**src/rtl/tdm_demux4.sv**
```systemverilog
// tdm_demux4: receive side of the 4-slot TDM link.
// Collects one beat per slot after a sync marker and presents the full frame.
module tdm_demux4 #(
   parameter int WIDTH = 1
) (
   input  logic             clk,
   input  logic             rst_n,
   input  logic             in_valid,
   input  logic             in_sync,
   input  logic [WIDTH-1:0] in_data,
   output logic [WIDTH-1:0] d0,
   output logic [WIDTH-1:0] d1,
   output logic [WIDTH-1:0] d2,
   output logic [WIDTH-1:0] d3,
   output logic             out_valid,
   output logic             frame_err,
   output logic [1:0]       slot
);

   typedef enum logic {IDLE, RECV} state_t;

   state_t           state;
   logic [WIDTH-1:0] s0;
   logic [WIDTH-1:0] s1;
   logic [WIDTH-1:0] s2;

   always_ff @(posedge clk or negedge rst_n) begin
      if (!rst_n) begin
         state     <= IDLE;
         slot      <= 2'd0;
         s0        <= '0;
         s1        <= '0;
         s2        <= '0;
         d0        <= '0;
         d1        <= '0;
         d2        <= '0;
         d3        <= '0;
         out_valid <= 1'b0;
         frame_err <= 1'b0;
      end else begin
         out_valid <= 1'b0;
         frame_err <= 1'b0;
         unique case (state)
            IDLE: begin
               // beats without a sync marker are dropped until aligned
               if (in_valid && in_sync) begin
                  s0    <= in_data;
                  slot  <= 2'd1;
                  state <= RECV;
               end
            end
            RECV: begin
               if (in_valid && in_sync) begin
                  frame_err <= 1'b1;
                  s0        <= in_data;
                  s1        <= '0;
                  s2        <= '0;
                  slot      <= 2'd1;
               end else if (in_valid) begin
                  unique case (slot)
                     2'd1: begin
                        s1   <= in_data;
                        slot <= 2'd2;
                     end
                     2'd2: begin
                        s2   <= in_data;
                        slot <= 2'd3;
                     end
                     2'd3: begin
                        // whole frame lands on one edge
                        d0        <= s0;
                        d1        <= s1;
                        d2        <= s2;
                        d3        <= in_data;
                        out_valid <= 1'b1;
                        slot      <= 2'd0;
                        state     <= IDLE;
                     end
                     default: begin
                        slot  <= 2'd0;
                        state <= IDLE;
                     end
                  endcase
               end
            end
            default: state <= IDLE;
         endcase
      end
   end

endmodule

```
**config.mk**
```make
export PLATFORM = asap7
export DESIGN_NAME = tdm_demux4
export DESIGN_NICKNAME = d
export VERILOG_FILES = /design/src/rtl/tdm_demux4.sv
export SDC_FILE = /design/constraint.sdc
export NUM_CORES = 1
export LEC_CHECK = 0
export BUFFER_PORTS_ARGS = -buffer_cell BUFx2_ASAP7_75t_R
export CORE_AREA = 1 1 5.4 5.6
export CORNER = BC
export CTS_CLUSTER_DIAMETER = 8
export DETAILED_ROUTE_END_ITERATION = 10
export DIE_AREA = 0 0 6.4 6.6
export PLACE_DENSITY = 0.71
export SLEW_MARGIN = 20
export SYNTH_ARGS = -nofsm -noshare
export SYNTH_HDL_FRONTEND = slang
export SYNTH_SLANG_ARGS = --single-unit
```
**constraint.sdc**
```tcl
# times in ps, capacitances in fF
create_clock -name clk -period 130 [get_ports clk]
set_input_delay 26 -clock clk [delete_from_list [all_inputs] [get_ports clk]]
set_output_delay 26 -clock clk [all_outputs]
set_load 2 [all_outputs]
```
==> flow_metrics.tcl, run 1 <==
set metrics [dict create \
    grtUsageTotal_pct 5.032 \
    antenna_cells 0 \
    yosys.area.top_type "DFFASRHQNx1" \
    route.layer.m2.wl_um 56 \
    final_cell_mix "18 x BUFx3, 13 x BUFx2, 12 x DFFASRHQNx1, 12 x TIEHIx1, 10 x INVx1" \
    max_stage_delay_ps 44 \
    rsz0062_at_grt "true" \
    drc 0 \
    fmax_mhz 6764 \
    hold_class "in2async" \
    worst_pin_slew_ps 38.17 \
    ios 13 \
    drive_above_1_share_pct 48.54 \
    ys_seq_elements 12 \
    cp_cell_sequence "BUFx3, INVx2, BUFx3, BUFx6f" \
    dp_hpwl_um 115 \
    period_minus_slack_ps 147.8 \
    p_per_area_nw_per_um2 50310 \
    critPathLaunch "slot[1]" \
    synth_area_leaders "DFFASRHQNx1 54%, INVx1 6.7%, NAND2x1 6.2%" \
    dpl_cell_area_sq_um 11.53 \
    initial_utilization_pct 44.75 \
    cellLeakagePower_uw 0.007034 \
    syn_area_per_cell_sq_um 0.1433 \
    die-width_um 6.400 \
    cp.arrival_ps 122 \
    insertion_delay_ps 30 \
    grt_first_pass_wirelength_um 262 \
    fp-row-count 16 \
    layout_setup_ws_ps -17.84 \
    end_kind "primary output" \
    async_flop_share_pct 100.0 \
    core_area_sq_um 18.90 \
    die_area_sq_um 42.24 \
    cp.required_ps 104 \
    grt_remaining_overflow 0 \
    synth_top_cell_area_share_pct 53.79 \
    grt_pass1_vias 628 \
    port_buffers 12 \
    cts_tree "done" \
    antenna_left 0 \
    htreeDepth 1 \
    slowest_stage "DFFASRHQNx1" \
    ir_worst_vdd_uv 13940 \
    wl_per_cell_um 1.170 \
    worstSetupPathType "reg2out" \
    drt_iter0_drc 2 \
    r2r_start "slot[1]" \
    cts_buffer_depth 2 \
    path_clk_slew_ps 16 \
    syn_to_final_growth_pct 53.46 \
    timing.hold.ws_ps 7.966 \
    syn_inst 59 \
    max-cap-violations 0 \
    path_max_fanout 2 \
    wl_m3_um 82 \
    final_common_cell "BUFx3" \
    fin_nets 110 \
    ys_warn_count 1 \
    drt_pass1_iterations 2 \
    cts_buffers 3 \
    seq_area_frac_synth_pct 53.79 \
    crit_path_start_kind "flip-flop" \
    synth_ff_type "DFFASRHQNx1" \
    syn-cell-area_sq_um 8.456 \
    setup_viol 10 \
    dr_wl_m4_um 15 \
    die_h_um 6.600 \
    fin_skew_ps 1.900 \
    cts.sinks 12 \
    synth_cell_types 22 \
    place_congestion 0.4871 \
    via_per_inst 4.748 \
    grt_max_degree 13 \
    fin_crit_sh_pct 113.7 \
    failed_checks "negative setup slack" \
    run_status "finished, violations left" \
    drv_slew 0 \
    hold_viol_final 0 \
    drt-total-wl_um 158 \
    critPathMostFrequentCell "BUFx3" \
    cts-root-buf "BUFx2" \
    finalInstanceArea_sq_um 12.98 \
    relSlewSlack_pct 88.07 \
    vias 641 \
]
==> critical path, delay by kind of cell, from the launching register on <==
kind / cells / cell delay (ps)
buffers and inverters: 4 / 48
DFF: 1 / 44
==> final cells by class <==
class | count | area (sq um)
Timing Repair Buffer | 31 | 2.741
Fill cell | 107 | 5.919
Tap cell | 32 | 0.9331
Sequential cell | 12 | 4.549
Inverter | 15 | 0.7582
Tie cell | 12 | 0.5249
Clock buffer | 3 | 0.2187
Multi-Input combinational cell | 30 | 3.251
==> stage by stage <==
step | total power (uW) | worst slack [ps] | util [%] | setup TNS [ps] | cells
5_1_grt | 675.2 | -21.80 | 68.67 | -133.4 | 135
6_report | 652.8 | -17.84 | 68.67 | -99.70 | 135
2_1_floorplan | 394.8 | -10.31 | - | -42.94 | 70
4_1_cts | 628.5 | -16.61 | 66.98 | -72.96 | 133
3_3_place_gp | 497.0 | -8.778 | 61.03 | -44.22 | 123
3_5_place_dp | 499.3 | -10.47 | 61.03 | -52.22 | 123
==> where the power goes <==
group	switching [uW]	total (uW)	internal, uW	leakage [uW]
Combinational	140	360	220	0.00553
Sequential	31.0	219	188	0.00137
Clock	42.9	74.1	31.2	0.000130
Total	214	653	439	0.00703
==> repair_timing <==
| action | 4_1_cts | 5_1_grt |
|---|---|---|
| resized for setup | 9 | 4 |
| endpoints found under the setup margin | 10 | 12 |
| setup buffers | 6 | 2 |
| endpoints found under the hold margin | 12 | 0 |
| pin swaps | 2 | 4 |
| hold buffers | 1 | 0 |
| gates cloned | 0 | 0 |
==> worst paths after layout <==
| check | end | slack [ps] | cells past startpoint |
|---|---|---|---|
| worst min-delay path | d1 | 8 | 2 |
| worst min register to register | d0 | 41 | 1 |
| max in group asynchronous | slot[1] | 111 | 2 |
| min in group clk | s1 | 14 | 2 |
| worst max-delay path | slot[1] | -18 | 4 |
| worst max register to register | d1 | -15 | 5 |
==> state kept, by name, indices dropped and copies added (netlist names) <==
| register | cells |
|---|---|
| d3 | 1 |
| slot | 2 |
| state | 1 |
| s2 | 1 |
| out_valid | 1 |
| d0 | 1 |
| s1 | 1 |
| frame_err | 1 |
| d2 | 1 |
| d1 | 1 |
| s0 | 1 |
==> per-layer routing <==
| layer | part of all wire [%] | vias to the layer above | GRT usage [%] |
|---|---|---|---|
| M1 | - | 261 | - |
| M2 | 35 | 343 | 9.205 |
| M3 | 52 | 31 | 10.42 |
| M4 | 9.5 | 6 | 2.647 |
| M5 | 1.9 | 0 | 2.406 |
| M6 | 0 | 0 | 0 |
| M7 | 0 | - | 0 |
==> cells by family after synthesis <==
logic type      share of synthesized area [%]
compound gates                          17.07
xor+xnor                                1.897
buf+inv                                 10.00
flops                                   53.79
other cells                            0.5172
simple gates                            16.72
==> synth_stat cells, drive strengths merged (2+ instances only) <==
cell type,number
NAND2,6
DFFASRHQN,12
AND2,4
OA21,3
INV,15
AO32,2
AO21,6
Power figures use the tool's default switching activity.
==> run 2: changes to the inputs <==
CORE_AREA = 1 1 5.3 5.5   (was 1 1 5.4 5.6)
CTS_BUF_LIST = BUFx8_ASAP7_75t_R   (was unset)
DIE_AREA = 0 0 6.3 6.5   (was 0 0 6.4 6.6)
PLACE_DENSITY = 0.73   (was 0.71)
TNS_END_PERCENT = 5   (was unset)
==> flow_metrics.tcl, run 2 (synthesis gave the netlist of run 1 again) <==
set metrics [dict create \
    run_status "finished, violations left" \
    failed_checks "negative setup slack" \
    layout_setup_ws_ps -20.38 \
    pre_cts_slack_ps -10.47 \
    cts.sinks 12 \
    largest_reg_flops 2 \
    max_stage_delay_ps 43 \
    cp.required_ps 104 \
    cellLeakagePower_uw 0.006946 \
    fin_crit_sh_pct 115.7 \
    p_per_area_nw_per_um2 56900 \
    drc 0 \
    wl_m3_um 76 \
    vias 619 \
    period_minus_slack_ps 150.4 \
    cts-root-buf "BUFx8" \
    insertion_delay_ps 32 \
    wl_per_cell_um 1.147 \
    drv_slew 0 \
    crit_path_start_kind "flip-flop" \
    fin_nets 103 \
    drt_pass1_iterations 2 \
    fmax_mhz 6650 \
    ir_worst_vdd_uv 16470 \
    cts_tree "done" \
    route.layer.m2.wl_um 52 \
    worst_pin_slew_ps 38.73 \
    dp_hpwl_um 113.4 \
    drt_iter0_drc 13 \
    path_clk_slew_ps 9 \
    antenna_left 0 \
    core_area_sq_um 18.43 \
    fin_tns_setup_ps -96.20 \
    final_cell_mix "12 x DFFASRHQNx1, 12 x TIEHIx1, 10 x INVx1, 10 x BUFx2, 10 x BUFx3" \
    syn_to_final_growth_pct 51.39 \
    worst-path-buf-inv 4 \
    cts_buffer_depth 2 \
    initial_utilization_pct 45.88 \
    die-width_um 6.300 \
    hold_class "in2async" \
    slowest_stage "DFFASRHQNx1" \
    critPathMostFrequentCell "BUFx3" \
    top_register "slot" \
    setup_viol 10 \
    die_area_sq_um 40.95 \
    drive_above_1_share_pct 44.33 \
    dr_wl_m4_um 15 \
    cp_cell_sequence "BUFx3, INVx2, BUFx3, BUFx6f" \
    fp-row-count 16 \
    grt_max_degree 13 \
    antenna_cells 0 \
    grt_pass1_vias 608 \
    end_kind "primary output" \
    max-cap-violations 0 \
    relSlewSlack_pct 87.90 \
    die_h_um 6.500 \
    grtUsageTotal_pct 4.955 \
    finalNonFillerCells 129 \
    rsz0062_at_grt "true" \
    cts_buffers 3 \
    cp.arrival_ps 124 \
    grt_first_pass_wirelength_um 257 \
    drt-total-wl_um 148 \
    path_max_fanout 2 \
    worstSetupPathType "reg2out" \
    grt_remaining_overflow 0 \
    hold_viol_final 0 \
    place_congestion 0.4864 \
    port_buffers 12 \
    crit_family "buffers and inverters" \
    via_per_inst 4.798 \
    fin_skew_ps 1.059 \
    ios 13 \
    htreeDepth 1 \
    dpl.cell_count 122 \
]
## run 2: final timing paths
check / depth (start not counted) / startpoint / slack, ps / endpoint
min: 2 / rst_n / 7 / d0
min in group clk: 2 / in_data / 12 / s0
max: 4 / slot[1] / -20 / slot[1]
max reg2reg: 5 / slot[1] / -14 / d2
min reg2reg: 1 / s0 / 42 / d0
max in group asynchronous: 2 / rst_n / 114 / slot[0]
## run 2: power breakdown
| group | internal [uW] | leakage (uW) | switching [uW] |
|---|---|---|---|
| Combinational | 189 | 0.00497 | 137 |
| Sequential | 189 | 0.00137 | 27.0 |
| Clock | 138 | 0.000609 | 48.3 |
## run 2: per-layer routing
metal	global-route usage [%]	part of all wire, %
M7	0	0
M6	0	0
M5	1.691	2.0
M4	2.700	10
M3	10.82	51
M2	8.932	35
## run 2: stage by stage
step	instance area, sq um	total power [uW]	utilization, %	hold WS, ps
floorplan	8.938	394.8	-	9.097
global placement	11.45	493.9	62.10	30.76
detailed placement	11.45	496.4	62.10	30.71
CTS	12.77	725.8	69.30	7.626
global route	12.80	749.6	69.46	8.892
finish	12.80	728.4	69.46	7.437
## run 2: final cells by class
class                      instances  area, sq um
tap                               32       0.9331
timing repair buffer              24        2.187
clock buffer                       4       0.6998
sequential                        12        4.549
fill                             103        5.628
tie                               12       0.5249
multi-input combinational         30        3.135
inverter                          15       0.7727
## run 2: what timing repair did
| item | CTS | global route |
|---|---|---|
| hold endpoints to repair | 12 | 0 |
| pin swaps | 3 | 0 |
| endpoints found under the setup margin | 10 | 12 |
| gates resized for setup | 11 | 2 |
| cloned | 0 | 0 |
| hold buffers | 1 | 0 |
| setup buffers | 2 | 0 |
==> run 3: changes to the inputs <==
CORE_AREA = 2 2 6.3 6.5   (was 1 1 5.3 5.5)
DIE_AREA = 0 0 8.3 8.5   (was 0 0 6.3 6.5)
SETUP_SLACK_MARGIN = 40.0   (was unset)
SLEW_MARGIN = unset   (was 20)
==> flow_metrics.tcl, run 3 (synthesis gave the netlist of run 1 again) <==
set metrics [dict create \
    run_status "finished, violations left" \
    failed_checks "negative setup slack" \
    die_h_um 8.500 \
    die_area_sq_um 70.55 \
    vias 627 \
    rsz0062_at_grt "true" \
    path_max_fanout 2 \
    relSlewSlack_pct 87.95 \
    drive_above_1_share_pct 44.44 \
    grt_first_pass_wirelength_um 303 \
    hold_class "in2async" \
    core_area_sq_um 18.20 \
    dr_wl_m4_um 16 \
    wl_per_cell_um 1.336 \
    worst_pin_slew_ps 38.56 \
    route.layer.m2.wl_um 59 \
    fp-row-count 16 \
    r2r_start "slot[0]" \
    cts-root-buf "BUFx8" \
    cp.required_ps 104 \
    drt-total-wl_um 175 \
    cts.sinks 12 \
    via_per_inst 4.786 \
    path_clk_slew_ps 9 \
    p_per_area_nw_per_um2 56370 \
    grt_remaining_overflow 0 \
    antenna_cells 0 \
    cts_tree "done" \
    hold_viol_final 0 \
    grt_max_degree 13 \
    dp_hpwl_um 131.1 \
    period_minus_slack_ps 150.2 \
    setup.reg_to_reg.worst_slack_ps -17 \
    drv_slew 0 \
    drc 0 \
    largest_reg_flops 2 \
    top_register "slot" \
    fin_crit_sh_pct 115.5 \
    switching_share_pct 29.02 \
    finalInstanceArea_sq_um 12.87 \
    ios 13 \
    cellLeakagePower_uw 0.006941 \
    power_frac_comb_pct 44.3 \
    final_cell_mix "16 x BUFx3, 12 x DFFASRHQNx1, 12 x TIEHIx1" \
    end_kind "primary output" \
    fin_nets 105 \
    insertion_delay_ps 33 \
    final_core_util_pct 70.75 \
    htreeDepth 1 \
    seqPwrFrac_pct 29.7 \
    p_clk_share_pct 25.9 \
    dpl_cell_area_sq_um 11.53 \
    fmax_mhz 6660 \
    crit_path_start_kind "flip-flop" \
    setup_viol 12 \
    place_congestion 0.5227 \
    max-cap-violations 0 \
    fin_total_pwr_uw 725.7 \
    critPathLaunch "slot[1]" \
    internal-power_uw 515.1 \
    critPathCapture "slot[1]" \
    ir_worst_vdd_uv 17850 \
    drt_pass1_iterations 2 \
    drt_iter0_drc 19 \
    cp.arrival_ps 124 \
    syn_to_final_growth_pct 52.25 \
    antenna_left 0 \
    p_sw_uw 210.6 \
    cts_buffer_depth 2 \
    fin_tns_setup_ps -142.6 \
    cts_buffers 3 \
    final_common_cell "BUFx3" \
    worstSetupPathType "reg2out" \
    r2r_cells 5 \
    wl_m3_um 91 \
    initial_utilization_pct 46.47 \
    grtUsageTotal_pct 3.387 \
    r2r_end "d2" \
    fin_skew_ps 1.215 \
    layout_setup_ws_ps -20.15 \
    grt_pass1_vias 680 \
    port_buffers 12 \
    die-width_um 8.300 \
]
==> run 3: power by group through the flow <==
stage / sequential (uW) / combinational [uW] / clock, uW
global placement: 217 / 276 / 0
finish: 216 / 322 / 188
floorplan: 224 / 171 / 0
CTS: 216 / 323 / 189
global route: 218 / 336 / 195
detailed placement: 218 / 279 / 0
==> run 3: worst max-delay path, stage by stage (launching register included) <==
cell and delay, ps:
DFFASRHQNx1 43, BUFx3 18, INVx2 6, BUFx3 13
BUFx6f 12
==> run 3: how the worst min path moves through the flow <==
| stage | cells past startpoint | end | start |
|---|---|---|---|
| floorplan | 0 | d0 | rst_n |
| global route | 2 | d0 | rst_n |
| finish | 2 | d0 | rst_n |
| global placement | 1 | out_valid | rst_n |
| CTS | 2 | d0 | rst_n |
| detailed placement | 1 | d0 | rst_n |
==> run 3: what timing repair did <==
item                                   CTS  global route
endpoints found under the hold margin   12             0
gates resized for setup                 12             0
hold buffers                             1             0
pin swaps                                2             1
setup buffers                            3             0
setup endpoints to repair               18            19
==> run 3: stage by stage <==
step	hold slack, ps	std cells	setup WS [ps]
after floorplan	9.097	70	-10.31
after global placement	30.65	123	-4.089
after detailed placement	30.69	123	-6.820
after CTS	7.502	131	-18.83
after global routing	8.458	131	-22.40
final	6.918	131	-20.15
==> run 3: final cells by class <==
type,instances,area [sq um]
inverter,15,0.7290
sequential,12,4.549
timing repair buffer,26,2.420
fill,106,5.322
multi-input combinational,30,3.018
tap,32,0.9331
clock buffer,4,0.6998
tie,12,0.5249
==> run 3: per-layer routing <==
metal	vias to the layer above	share of wire (%)	GRT usage, %
M5	0	4.6	1.582
M4	8	9.1	1.877
M2	336	34	6.154
M1	252	-	-
M6	0	0	0
M7	-	0	0
M3	31	52	6.942
